<file path="src/rtl/ex_mem_stage_pkg.sv">
// Shared constants and helpers for the EX/MEM boundary stage.
// Holds the datapath defaults, access-size encodings and the alignment test.
package ex_mem_stage_pkg;

  localparam int unsigned XLEN_DEF    = 32;
  localparam int unsigned CNT_W_DEF   = 32;
  localparam int unsigned LINK_OFFSET = 4;

  typedef enum logic [2:0] {
    F3_BYTE  = 3'b000,
    F3_HALF  = 3'b001,
    F3_WORD  = 3'b010,
    F3_BYTEU = 3'b100,
    F3_HALFU = 3'b101
  } access_size_e;

  function automatic logic is_misaligned(input logic [1:0] lsb);
    return lsb != 2'b00;
  endfunction

endpackage

</file>
<file path="src/rtl/ex_mem_stage_branch_resolve.sv">
// Combinational branch/jump resolution: taken decision, target, link address
// and target-alignment fault.
module ex_mem_stage_branch_resolve
  import ex_mem_stage_pkg::*;
#(
  parameter int unsigned XLEN = XLEN_DEF
) (
  input  logic [XLEN-1:0] pc_i,
  input  logic [XLEN-1:0] imm_i,
  input  logic [XLEN-1:0] alu_result_i,
  input  logic            branch_alu_i,
  input  logic            is_branch_i,
  input  logic            is_jal_i,
  input  logic            is_jalr_i,
  output logic            taken_o,
  output logic [XLEN-1:0] target_o,
  output logic [XLEN-1:0] link_o,
  output logic            misalign_o
);

  always_comb begin
    // The ALU flag is also raised by plain ADDs, so it only counts for branches.
    taken_o    = (is_branch_i & branch_alu_i) | is_jal_i | is_jalr_i;
    target_o   = is_jalr_i ? (alu_result_i & ~XLEN'(1)) : (pc_i + imm_i);
    link_o     = pc_i + XLEN'(LINK_OFFSET);
    misalign_o = taken_o & is_misaligned(target_o[1:0]);
  end

endmodule

</file>
<file path="src/rtl/ex_mem_stage.sv">
// EX/MEM pipeline register: accepts EX, resolves control flow, issues a one-cycle
// redirect pulse, squashes the wrong-path slot and keeps saturating branch statistics.
module ex_mem_stage
  import ex_mem_stage_pkg::*;
#(
  parameter int unsigned XLEN  = XLEN_DEF,
  parameter int unsigned CNT_W = CNT_W_DEF
) (
  input  logic             clk,
  input  logic             rst_n,
  input  logic             ex_valid,
  input  logic [XLEN-1:0]  ex_pc,
  input  logic [XLEN-1:0]  ex_imm,
  input  logic [XLEN-1:0]  ex_alu_result,
  input  logic             ex_branch_alu,
  input  logic             ex_is_branch,
  input  logic             ex_is_jal,
  input  logic             ex_is_jalr,
  input  logic [XLEN-1:0]  ex_rs2_data,
  input  logic [4:0]       ex_rd_addr,
  input  logic             ex_reg_write,
  input  logic             ex_mem_read,
  input  logic             ex_mem_write,
  input  logic [2:0]       ex_funct3,
  input  logic             mem_stall,
  output logic             redirect_valid,
  output logic [XLEN-1:0]  redirect_pc,
  output logic             mem_valid,
  output logic [XLEN-1:0]  mem_result,
  output logic [XLEN-1:0]  mem_store_data,
  output logic [4:0]       mem_rd_addr,
  output logic             mem_reg_write,
  output logic             mem_mem_read,
  output logic             mem_mem_write,
  output logic [2:0]       mem_funct3,
  output logic             mem_exc_misalign,
  output logic [CNT_W-1:0] br_count,
  output logic [CNT_W-1:0] br_taken_count
);

  logic            taken;
  logic            misalign;
  logic [XLEN-1:0] target;
  logic [XLEN-1:0] link;
  logic            accept;

  logic             redirect_valid_q, redirect_valid_d;
  logic [XLEN-1:0]  redirect_pc_q,    redirect_pc_d;
  logic             mem_valid_q,      mem_valid_d;
  logic [XLEN-1:0]  mem_result_q,     mem_result_d;
  logic [XLEN-1:0]  mem_store_data_q, mem_store_data_d;
  logic [4:0]       mem_rd_addr_q,    mem_rd_addr_d;
  logic             mem_reg_write_q,  mem_reg_write_d;
  logic             mem_mem_read_q,   mem_mem_read_d;
  logic             mem_mem_write_q,  mem_mem_write_d;
  logic [2:0]       mem_funct3_q,     mem_funct3_d;
  logic             mem_misalign_q,   mem_misalign_d;
  logic [CNT_W-1:0] br_count_q,       br_count_d;
  logic [CNT_W-1:0] br_taken_q,       br_taken_d;

  ex_mem_stage_branch_resolve #(.XLEN(XLEN)) u_resolve (
    .pc_i         (ex_pc),
    .imm_i        (ex_imm),
    .alu_result_i (ex_alu_result),
    .branch_alu_i (ex_branch_alu),
    .is_branch_i  (ex_is_branch),
    .is_jal_i     (ex_is_jal),
    .is_jalr_i    (ex_is_jalr),
    .taken_o      (taken),
    .target_o     (target),
    .link_o       (link),
    .misalign_o   (misalign)
  );

  // While a redirect is out, the instruction sitting in EX is wrong-path.
  assign accept = ex_valid & ~redirect_valid_q & ~mem_stall;

  always_comb begin
    // NOTE: every next-state signal gets a hold/default value first so no path
    // through the branches below leaves it unassigned (which would infer a latch).
    redirect_valid_d = 1'b0;
    redirect_pc_d    = redirect_pc_q;
    mem_valid_d      = mem_valid_q;
    mem_result_d     = mem_result_q;
    mem_store_data_d = mem_store_data_q;
    mem_rd_addr_d    = mem_rd_addr_q;
    mem_reg_write_d  = mem_reg_write_q;
    mem_mem_read_d   = mem_mem_read_q;
    mem_mem_write_d  = mem_mem_write_q;
    mem_funct3_d     = mem_funct3_q;
    mem_misalign_d   = mem_misalign_q;
    br_count_d       = br_count_q;
    br_taken_d       = br_taken_q;

    if (accept) begin
      mem_valid_d      = 1'b1;
      mem_result_d     = (ex_is_jal | ex_is_jalr) ? link : ex_alu_result;
      mem_store_data_d = ex_rs2_data;
      mem_rd_addr_d    = ex_rd_addr;
      mem_reg_write_d  = ex_reg_write;
      mem_mem_read_d   = ex_mem_read;
      mem_mem_write_d  = ex_mem_write;
      mem_funct3_d     = ex_funct3;
      mem_misalign_d   = misalign;
      if (taken) begin
        // A misaligned target is still recorded but traps in WB instead of redirecting.
        redirect_pc_d    = target;
        redirect_valid_d = ~misalign;
      end
      if (ex_is_branch) begin
        if (br_count_q != '1) br_count_d = br_count_q + CNT_W'(1);
        if (taken && (br_taken_q != '1)) br_taken_d = br_taken_q + CNT_W'(1);
      end
    end else if (!mem_stall) begin
      mem_valid_d    = 1'b0;
      mem_misalign_d = 1'b0;
    end
  end

  // NOTE: sequential state uses non-blocking assignments so every register
  // samples pre-edge values regardless of statement order.
  always_ff @(posedge clk or negedge rst_n) begin
    if (!rst_n) begin
      redirect_valid_q <= 1'b0;
      redirect_pc_q    <= '0;
      mem_valid_q      <= 1'b0;
      mem_result_q     <= '0;
      mem_store_data_q <= '0;
      mem_rd_addr_q    <= '0;
      mem_reg_write_q  <= 1'b0;
      mem_mem_read_q   <= 1'b0;
      mem_mem_write_q  <= 1'b0;
      mem_funct3_q     <= '0;
      mem_misalign_q   <= 1'b0;
      br_count_q       <= '0;
      br_taken_q       <= '0;
    end else begin
      redirect_valid_q <= redirect_valid_d;
      redirect_pc_q    <= redirect_pc_d;
      mem_valid_q      <= mem_valid_d;
      mem_result_q     <= mem_result_d;
      mem_store_data_q <= mem_store_data_d;
      mem_rd_addr_q    <= mem_rd_addr_d;
      mem_reg_write_q  <= mem_reg_write_d;
      mem_mem_read_q   <= mem_mem_read_d;
      mem_mem_write_q  <= mem_mem_write_d;
      mem_funct3_q     <= mem_funct3_d;
      mem_misalign_q   <= mem_misalign_d;
      br_count_q       <= br_count_d;
      br_taken_q       <= br_taken_d;
    end
  end

  assign redirect_valid   = redirect_valid_q;
  assign redirect_pc      = redirect_pc_q;
  assign mem_valid        = mem_valid_q;
  assign mem_result       = mem_result_q;
  assign mem_store_data   = mem_store_data_q;
  assign mem_rd_addr      = mem_rd_addr_q;
  assign mem_reg_write    = mem_valid_q & mem_reg_write_q;
  assign mem_mem_read     = mem_valid_q & mem_mem_read_q;
  assign mem_mem_write    = mem_valid_q & mem_mem_write_q;
  assign mem_funct3       = mem_funct3_q;
  assign mem_exc_misalign = mem_misalign_q;
  assign br_count         = br_count_q;
  assign br_taken_count   = br_taken_q;

endmodule
</file>
<file path="config.mk">
export PLATFORM = asap7
export DESIGN_NAME = ex_mem_stage
export DESIGN_NICKNAME = d
export VERILOG_FILES = /design/src/rtl/ex_mem_stage_pkg.sv /design/src/rtl/ex_mem_stage_branch_resolve.sv /design/src/rtl/ex_mem_stage.sv
export SDC_FILE = /design/constraint.sdc
export NUM_CORES = 1
export LEC_CHECK = 0
export BUFFER_PORTS_ARGS = -buffer_cell BUFx2_ASAP7_75t_R
export CORE_MARGIN = 3
export CORE_UTILIZATION = 55
export CORNER = TC
export DETAILED_ROUTE_END_ITERATION = 8
export PLACE_DENSITY = 0.83
export REMOVE_ABC_BUFFERS = 1
export SYNTH_ARGS = -nofsm -noshare
export SYNTH_HDL_FRONTEND = slang
export SYNTH_SLANG_ARGS = --single-unit
</file>
<file path="constraint.sdc">
# times in ps, capacitances in fF
create_clock -name clk -period 870 [get_ports clk]
set_clock_uncertainty 5 [all_clocks]
set_input_delay 174 -clock clk [delete_from_list [all_inputs] [get_ports clk]]
set_output_delay 174 -clock clk [all_outputs]
set_load 0.5 [all_outputs]
</file>
---- Word-level counts from Yosys, hierarchy flattened ----
Index checks and enable logic that the tools add are counted.
storage, ports and cells
  register bits ........................... 174
  input bits .............................. 147
  output and inout port bits .............. 174
  word-level logic and storage cells ...... 45
cells by class
  $add $sub $neg .......................... 4
  equality and inequality tests ........... 3
  multiplexer cells ....................... 7
  bitwise logic cells ..................... 13
  reduce and logical (&&, ||, !) cells .... 5
operators with widths
  operator                                        count
  adder 32 x 1 -> 32 bit (second input constant)  2
  2-to-1 mux 32 bit                               2
  != test 32 bit (second input constant)          2
  adder 32 x 3 -> 32 bit (second input constant)  1
  adder 32 bit                                    1
  AND 1 bit                                       7
  AND reduction 3 bit                             2
  2-to-1 mux 1 bit                                5
  NOT 1 bit                                       3
  bitwise OR 1 bit                                3
  != test 2 x 1 -> 1 bit (second input constant)  1
  AND reduction 2 bit                             1
  nonzero test 2 bit                              1
  logical AND 1 bit                               1

---- Longest topological paths before layout ----
Gate-level depths: netlist of the first run.
  depth in word-level cells ............... 7
  depth in mapped cells ................... 10
  mapped depth without buffers ............ 10

---- Hierarchy ----
From an unflattened synthesis of the first run, not the netlist that was laid out.
second synthesis, totals
  cells, all modules ...................... 1314
  area, all modules ....................... 173.910 um^2
modules (own cells, without submodules)
  module                       instances  cells each  area an instance (um^2)  seq. area each (um^2)
  ex_mem_stage                 1          898         127.298                  65.960
  ex_mem_stage_branch_resolve  1          416         46.612                   0.000

---- Worst setup path before layout of the first run ----
OpenSTA, ideal clock, no wires.
  kind .................................... input -> register
  start ................................... in ex_pc[2]
  end ..................................... reg mem_result_q[29] (netlist: mem_result[29])
  library setup time ...................... 8.5 ps
  data arrival time ....................... 511.4 ps
  required time ........................... 856.5 ps
  slack ................................... 345.1 ps
  stages .................................. 9
  path buffers ............................ 1
  path through ............................ BUFx2 > AND5x1 > AND5x1 > AND3x1 > AND3x1 > AND3x1 > XOR2x2 > OA211x2 > AO21x1
between the ends
  longest elaborated chain between the ends .. 2
RTL lines
  element                 RTL line                           RTL
  start: declaration      ex_mem_stage.sv:12                 input logic [XLEN-1:0] ex_pc,
  adder 32 x 3 -> 32 bit  ex_mem_stage_branch_resolve.sv:25  link_o = pc_i + XLEN'(LINK_OFFSET);
  2-to-1 mux 32 bit       ex_mem_stage.sv:97                 mem_result_d = (ex_is_jal | ex_is_jalr) ? link : ex_alu_result;
  end signal: assignment  ex_mem_stage.sv:141                mem_result_q <= mem_result_d;
  end: declaration        ex_mem_stage.sv:50                 logic [XLEN-1:0] mem_result_q, mem_result_d;
Every way passes these cells.
A chain may end at the register's enable or synchronous reset.

---- Final worst setup path of the first run ----
  start ................................... in ex_is_jal
  end ..................................... reg br_taken_q[27] (netlist: br_taken_count[27])
between the ends
  longest elaborated chain between the ends .. 4
RTL lines
  element                        RTL line                           RTL
  start: declaration             ex_mem_stage.sv:17                 input logic ex_is_jal,
  bitwise OR 1 bit (2 in a row)  ex_mem_stage_branch_resolve.sv:23  taken_o = (is_branch_i & branch_alu_i) | is_jal_i | is_jalr_i;
  logical AND 1 bit              ex_mem_stage.sv:112                if (taken && (br_taken_q != '1)) br_taken_d = br_taken_q + CNT_W'(1);
  AND reduction 3 bit (no line)  --
  end signal: assignment         ex_mem_stage.sv:150                br_taken_q <= br_taken_d;
  end: declaration               ex_mem_stage.sv:59                 logic [CNT_W-1:0] br_taken_q, br_taken_d;
Every way passes these cells.

==> results of run 1 <==
[per-layer routing]
metal	GRT usage [%]	wire [µm]	share of wire, %
M2	19.8	1430	30
M5	4.22	339	7.2
M3	19.5	2100	45
M6	0.281	14	0.30
M7	0	0	0
M4	6.71	827	18
[worst max-delay path: stages]
cell,delay (ps)
BUFx2,47
AO211x2,44
AND4x1,36
BUFx3,58
NAND2x1,33
OR3x1,42
OR2x2,32
OR3x1,35
XNOR2x2,30
[final cells by class]
cell class	count	area [µm²]	share of cell area (%)
multi-input combinational	795	87.2	43.0
sequential	174	66.0	32.5
timing repair buffer	328	24.1	11.9
inverter	190	8.31	4.10
tie	174	7.61	3.75
tap	126	3.67	1.81
clock buffer	19	3.65	1.80
clock inverter	13	2.29	1.13
[final timing paths]
kind / slack, ps / cells after the start / from / to
max in group asynchronous: 609 / 2 / rst_n / mem_result[14]
setup reg to reg: 406 / 8 / br_count[3] / br_count[30]
hold / removal: 51 / 1 / redirect_pc[0] / redirect_pc[0]
min in group asynchronous: 92 / 1 / rst_n / br_count[16]
hold reg to reg: 51 / 1 / redirect_pc[0] / redirect_pc[0]
setup / recovery: 388 / 9 / ex_is_jal / br_taken_count[27]
[through the flow]
step           utilization (%)  area, µm²  total power, mW  setup slack [ps]
6_report                  68.8        203            0.684               388
5_1_grt                   68.8        203            0.709               378
4_1_cts                   68.8        203            0.689               391
3_5_place_dp              66.8        197            0.491               306
3_3_place_gp              66.8        197            0.489               315
2_1_floorplan                -        169            0.401               198
[state kept, by name, indices dropped and copies added (netlist names)]
signal            cells
br_count             32
br_taken_count       32
mem_result           32
mem_store_data       32
redirect_pc          32
mem_rd_addr           5
mem_funct3            3
mem_exc_misalign      1
mem_mem_read_q        1
mem_mem_write_q       1
mem_reg_write_q       1
mem_valid             1
redirect_valid        1
[kinds of logic after synthesis]
family | synth area share, %
simple gates | 19.9
compound gates | 19.6
buf+inv | 7.61
flops | 39.8
xor+xnor | 11.5
fa+ha+maj | 1.63
other cells | 0.0264
[cell usage in the layout (no fill, tap or decap), types with 4 or more instances in the layout]
cell type      n
AO221x1        8
OR2x2         37
AND3x1        40
INVx5          4
BUFx2        320
AOI21x1       14
AO31x2         9
MAJx2         19
AO32x1         4
AO21x1       136
AND4x1        18
TIEHIx1      174
OA211x2       51
NOR3x1         5
XNOR2x2       57
OR5x1         12
OA21x2        33
AO211x2        5
XOR2x2        61
DFFASRHQNx1  174
BUFx3          7
AND2x2       114
BUFx10        17
OAI21x1       21
NOR2x1        19
AO22x1         8
OR4x1         20
OR3x1         66
INVx1        190
AND5x1         6
NAND2x1       23
[power by group]
group | internal, mW | switching, mW
logic | 0.120 | 0.107
clock network | 0.0968 | 0.103
registers | 0.237 | 0.0203
total | 0.453 | 0.230
==> flow_summary.toml, run 1 <==
[outcome]
outcome = "finished clean"

[cells_and_area]
drive_gt1_share_pct = 44.3
finalNonFillerCells = 1819
diodes = 0
areaGrowthSynthToFinish_pct = 22.3
fillers = 1564
layout.nets = 1828

[critical_path]
cp-end-kind = "register"
worstPathArrival_ps = 540
cp_max_fo = 40
worstPathRequired_ps = 928
crit_type = "input port to register"
startpoint_type = "input port"

[floorplanning]
rows = 63
core_area_um2 = 295
die-area_um2 = 546
ioPinCount = 321
chipHeight_um = 23.4
initial_utilization_pct = 56.2
fp.dieW_um = 23.4

[timing]
period_share_pct = 55.4
drv_slew = 0
slew_headroom_pct = 25.8
worst_slew_pin_slew_ps = 237
grt_setup_unrepaired = "no"
fin_crit_ps = 482
whs_ps = 51.4
final-setup-viol-count = 0
hold_viol = 0
max_freq_mhz = 2080
finalSetupTns_ps = 0

[synthesis]
yosysUniqueCellTypes = 35
netlist.area_leader.share_pct = 39.8
yosys-top-cells-count = "INVx1 (190), DFFASRHQNx1 (174), AO21x1 (136), AND2x2 (114), OR3x1 (66)"
synth.area.top_cells = "DFFASRHQNx1 (40%), AO21x1 (7.2%), AND2x2 (6.0%)"
synth_warnings = 1
syn_avg_cell_area_um2 = 0.136
netlist_area_um2 = 166
synthCells = 1219
synth_seq_cells = 174
synth_most_common_cell = "INVx1"
synth_flop_cell = "DFFASRHQNx1"
async_reset_ff_share_pct = 100
synth.largest_area_cell = "DFFASRHQNx1"
ys_seq_area_share_pct = 39.8

[hold_path]
min_path_type = "register to register"

[routing]
drtIter0Drc = 281
route.detailed.drc = 0
ant_nets = 0
vias = 13200
routedWlPerCell_um = 2.59
postRouteWirelength_mm = 4.71
vias_per_cell = 7.28
drt-pass1-iter-count = 4

[clocking]
cts_buffers = 17
cts_hold_buf = 0
post_cts_resized = 0
cts_tree = "done"
cts_setup_buffers = 0
clk_pin_slew_ps = 18
root_buffer = "BUFx4"
htreeDepth = 4
clk_latency_ps = 87
cts_sinks = 174
clock_path_buffers = 2

[global_route]
grt.total_usage_pct = 10.2
grt_max_degree = 91
grt_pass1_wl_mm = 6.96
grt_pass1_vias = 12000
grt_overflow = 0

[pwr]
max-vdd-ir-drop_v = 0.00188
leakage_nw = 148
power_density_nw_per_um2 = 3370

[placement]
gp_congestion = 0.589
port_buffers = 320
dp_hpwl_mm = 3.81
dpl.cell_count = 1787

[flow_run]
drv_cap = 0
(Power assumes the default switching activity.)
==> run 2, diff against run 1 <==
ABC_AREA = 1   (was default)
CORE_UTILIZATION = 51   (was 55)
PLACE_DENSITY = 0.79   (was 0.83)
clock period = 415 ps   (was 870 ps; I/O delays follow)
==> flow_summary.toml, run 2 <==
[cells_and_area]
diodes = 0
layout_common_cells = "BUFx2 (371), INVx1 (272), NOR2x1 (218)"
utilization_pct = 62.9
drive_gt1_share_pct = 29.3
layout.nets = 2281
areaGrowthSynthToFinish_pct = 21.4
finalNonFillerCells = 2290
mostFrequentLayoutCell = "BUFx2"

[floorplanning]
core_area_um2 = 382
ioPinCount = 321
die-area_um2 = 661
initial_utilization_pct = 51.8
rows = 72
fp.dieW_um = 25.7
chipHeight_um = 25.7

[timing]
whs_ps = 8.38
final-setup-viol-count = 0
slew_headroom_pct = 25.0
drv_slew = 0
worst_slew_pin_slew_ps = 240
finalSetupTns_ps = 0
fin_crit_ps = 383
hold_viol = 0
grt_setup_unrepaired = "no"
max_freq_mhz = 2610
period_share_pct = 92.3

[synthesis]
synth_warnings = 1
async_reset_ff_share_pct = 100
ys_seq_area_share_pct = 33.3
yosysUniqueCellTypes = 39
netlist_area_um2 = 198
synth.area.top_cells = "DFFASRHQNx1 (33%), NOR2x1 (9.6%), AOI21x1 (7.4%)"
yosys-top-cells-count = "INVx1 (274), NOR2x1 (218), DFFASRHQNx1 (174), NAND2x1 (162), AOI21x1 (125)"
netlist.area_leader.share_pct = 33.3
synthCells = 1609
syn_avg_cell_area_um2 = 0.123
synth.largest_area_cell = "DFFASRHQNx1"
synth_seq_cells = 174
synth_most_common_cell = "INVx1"
synth_flop_cell = "DFFASRHQNx1"

[clocking]
cts_sinks = 174
cts_tree = "done"
post_cts_resized = 0
htreeDepth = 4
cts_buffers = 17
clock_path_buffers = 2
root_buffer = "BUFx4"
clk_pin_slew_ps = 18
clk_latency_ps = 94

[outcome]
outcome = "finished clean"

[global_route]
grt_pass1_wl_mm = 8.37
grt_pass1_vias = 14700
grt.total_usage_pct = 10.1
grt_overflow = 0
grt_max_degree = 78

[routing]
routedWlPerCell_um = 2.45
postRouteWirelength_mm = 5.61
drt-pass1-iter-count = 4
drtIter0Drc = 336
ant_nets = 0
route.detailed.drc = 0
vias = 15700
vias_per_cell = 6.85

[critical_path]
startpoint_type = "register"
worstPathArrival_ps = 468
r2r_cells = 8
cp_max_fo = 77
crit_type = "register to register"
r2r-end = "mem_result[0]"
reg2reg_from = "redirect_valid"
cp-end-kind = "register"
worstPathRequired_ps = 500
r2r_setup_slack_ps = 32

[placement]
gp_congestion = 0.605
port_buffers = 320
dpl.cell_count = 2206
dp_hpwl_mm = 4.69

[hold_path]
min_to = "redirect_pc[27]"
hp-start = "ex_alu_result[27]"
whs_path_depth = 3
min_path_type = "input port to register"

[pwr]
power_mw = 1.73
power_density_nw_per_um2 = 7180
max-vdd-ir-drop_v = 0.00300
leakage_nw = 167

[flow_run]
drv_cap = 0
-- run 2: layout make-up --
| type | instances | area [µm²] |
|---|---|---|
| Tap cell | 144 | 4.20 |
| Clock inverter | 11 | 1.78 |
| Clock buffer | 21 | 4.13 |
| Fill cell | 2097 | 142 |
| Tie cell | 174 | 7.61 |
| Inverter | 289 | 13.0 |
| Timing Repair Buffer | 398 | 29.8 |
| Multi-Input combinational cell | 1079 | 114 |
| Sequential cell | 174 | 66.0 |
-- run 2: through the flow --
step                instance area [µm²]  setup slack, ps
finish                              240             31.9
global route                        240             30.0
CTS                                 239             43.7
detailed placement                  231             19.6
global placement                    231             21.5
floorplan                           200             -690
-- run 2: cells by family after synthesis --
family / synth area share, %
AND/OR/NAND/NOR: 26.2
AO/OA/AOI/OAI: 24.2
buffers and inverters: 9.11
flip-flops: 33.3
XOR/XNOR: 7.00
adder cells (fa/ha/maj): 0.103
other: 0.0221
-- run 2: critical path: stages (launching register included) --
cell	delay [ps]
DFFASRHQNx1	60
AND3x1	37
BUFx3	27
BUFx6f	39
INVx2	26
BUFx6f	33
AO21x1	34
AO21x1	22
OA21x2	18
-- run 2: metal layers --
layer | part of all wire (%) | routed length [µm] | global-route usage, % | up-vias
M3 | 47 | 2610 | 19.7 | 1052
M5 | 7.2 | 403 | 4.54 | 14
M4 | 15 | 829 | 5.76 | 241
M2 | 31 | 1760 | 19.7 | 8426
M7 | 0 | 0 | 0 | -
M6 | 0 | 0 | 0 | 10
M1 | - | - | - | 5951
-- run 2: how the worst max path moves through the flow --
stage / startpoint / endpoint / slack (ps) / cells after the start
CTS: br_taken_count[1] / br_taken_count[11] / 44 / 10
finish: redirect_valid / mem_result[0] / 32 / 8
global route: br_taken_count[1] / br_taken_count[11] / 30 / 10
global placement: mem_stall / mem_result[2] / 21 / 10
floorplan: mem_stall / redirect_pc[2] / -690 / 6
detailed placement: mem_stall / mem_result[2] / 20 / 10
-- run 2: what timing repair did --
action,4_1_cts,5_1_grt
hold endpoints to repair,41,22
setup endpoints to repair,0,0
setup buffers,0,0
hold buffers,35,17
-- run 2: power breakdown --
| part | internal (mW) | switching (mW) |
|---|---|---|
| Clock | 0.221 | 0.212 |
| Sequential | 0.535 | 0.0795 |
| Combinational | 0.309 | 0.369 |
==> run 3, diff against run 2 <==
--- a/config.mk
+++ b/config.mk
@@ -6,8 +6,7 @@
 export NUM_CORES = 1
 export LEC_CHECK = 0
-export ABC_AREA = 1
+export ABC_AREA = 0
 export BUFFER_PORTS_ARGS = -buffer_cell BUFx2_ASAP7_75t_R
-export CORE_MARGIN = 3
-export CORE_UTILIZATION = 51
+export CORE_UTILIZATION = 50
 export CORNER = TC
 export DETAILED_ROUTE_END_ITERATION = 8
==> constraint.sdc (replaced) <==
# times in ps, capacitances in fF
create_clock -name clk -period 415 [get_ports clk]
set_clock_uncertainty 5 [all_clocks]
set_input_delay 20.75 -clock clk [delete_from_list [all_inputs] [get_ports clk]]
set_output_delay 20.75 -clock clk [all_outputs]
set_load 0.5 [all_outputs]
==> flow_summary.toml, run 3 (same netlist as run 1, synthesis figures left out) <==
[routing]
drt-pass1-iter-count = 4
postRouteWirelength_mm = 4.46
ant_nets = 0
routedWlPerCell_um = 2.13
route.detailed.drc = 0
drtIter0Drc = 288
vias_per_cell = 6.94
vias = 14500

[flow_run]
drv_cap = 0

[clocking]
htreeDepth = 4
root_buffer = "BUFx4"
cts_sinks = 174
clk_latency_ps = 88
cts_tree = "done"
cts_buffers = 17
clock_path_buffers = 2
clk_pin_slew_ps = 19

[timing]
worst_slew_pin_slew_ps = 245
period_share_pct = 99.0
max_freq_mhz = 2430
drv_slew = 0
hold_viol = 0
fin_crit_ps = 411
slew_headroom_pct = 23.3
final-setup-viol-count = 0
whs_ps = 7.48
finalSetupTns_ps = 0

[placement]
port_buffers = 320
gp_congestion = 0.591
dp_hpwl_mm = 3.15
placed_area_um2 = 200
dpl.cell_count = 1822

[global_route]
grt.total_usage_pct = 13.1
grt-busiest-layer = "M2"
grt_overflow = 0
use_m3_pct = 27.1
m4_usage_pct = 5.26
grt_max_degree = 82
grtUsagem2_pct = 28.1
grt_pass1_wl_mm = 6.84
grt_pass1_vias = 13600

[floorplanning]
die-area_um2 = 408
ioPinCount = 321
initial_utilization_pct = 50.5
rows = 67
fp.dieW_um = 20.2
core_area_um2 = 328
chipHeight_um = 20.2

[critical_path]
startpoint_type = "register"
worstPathArrival_ps = 472
cp_max_fo = 5
worstPathRequired_ps = 476
cp-end-kind = "register"
crit_type = "register to register"

[outcome]
outcome = "finished clean"

[pwr]
leakage_nw = 173
power_density_nw_per_um2 = 6660
power_mw = 1.48
max-vdd-ir-drop_v = 0.00338

[cells_and_area]
layout_common_cells = "BUFx2 (551), INVx1 (190), DFFASRHQNx1 (174), TIEHIx1 (174), AO21x1 (136)"
fin_area_um2 = 223
diodes = 0
mostFrequentLayoutCell = "BUFx2"
areaGrowthSynthToFinish_pct = 34.4
drive_gt1_share_pct = 52.0
finalNonFillerCells = 2095
layout.nets = 2096
fillers = 1580

[hold_path]
min_path_type = "input port to register"
[run 3: metrics by stage]
stage | utilization, % | worst slack (ps)
2_1_floorplan | - | -150
3_3_place_gp | 60.9 | 10.1
3_5_place_dp | 60.9 | 2.37
4_1_cts | 67.5 | 4.72
5_1_grt | 67.9 | -0.0448
6_report | 67.9 | 4.30
[run 3: metal layers]
metal	part of all wire (%)	wire [µm]
M5	4.3	193
M7	0	0
M3	49	2210
M2	32	1410
M6	0	0
M4	14	645
[run 3: critical path, stage by stage (launching register included)]
cell and delay (ps):
DFFASRHQNx1 62, OR5x1 53, OR5x1 53, OR5x1 65
BUFx3 28, OR3x1 40, OR4x1 47, NOR2x1 14
OA21x2 22
[run 3: area by class of cell]
cell class	count	area [µm²]	area share, %
tie cells	174	7.61	3.42
clock buffers	19	3.75	1.68
flip-flops and latches	174	66.0	29.6
multi-input cells	795	87.2	39.1
inverters	190	8.31	3.73
repair buffers	596	44.6	20.0
well taps	134	3.91	1.75
clock inverters	13	1.49	0.667
[run 3: worst paths after layout]
check / from / end / slack (ps) / depth (start not counted)
max: br_taken_count[13] / br_taken_count[24] / 4 / 8
min: ex_imm[27] / redirect_pc[27] / 7 / 5
max in group asynchronous: rst_n / redirect_pc[14] / 307 / 6
min reg2reg: mem_result[1] / mem_result[1] / 53 / 1
max reg2reg: br_taken_count[13] / br_taken_count[24] / 4 / 8
min in group asynchronous: rst_n / br_count[10] / 12 / 6
[run 3: timing repair]
action / CTS / global route
hold buffers: 224 / 9
pin swaps: 2 / 8
endpoints found under the setup margin: 2 / 3
hold endpoints to repair: 191 / 12
setup buffers: 1 / 7
[run 3: where the power goes]
group	switching (mW)	leakage (nW)	internal (mW)
clock	0.208	7.15	0.204
combinational	0.244	136	0.295
sequential	0.0356	30.1	0.497
total	0.488	173	0.996
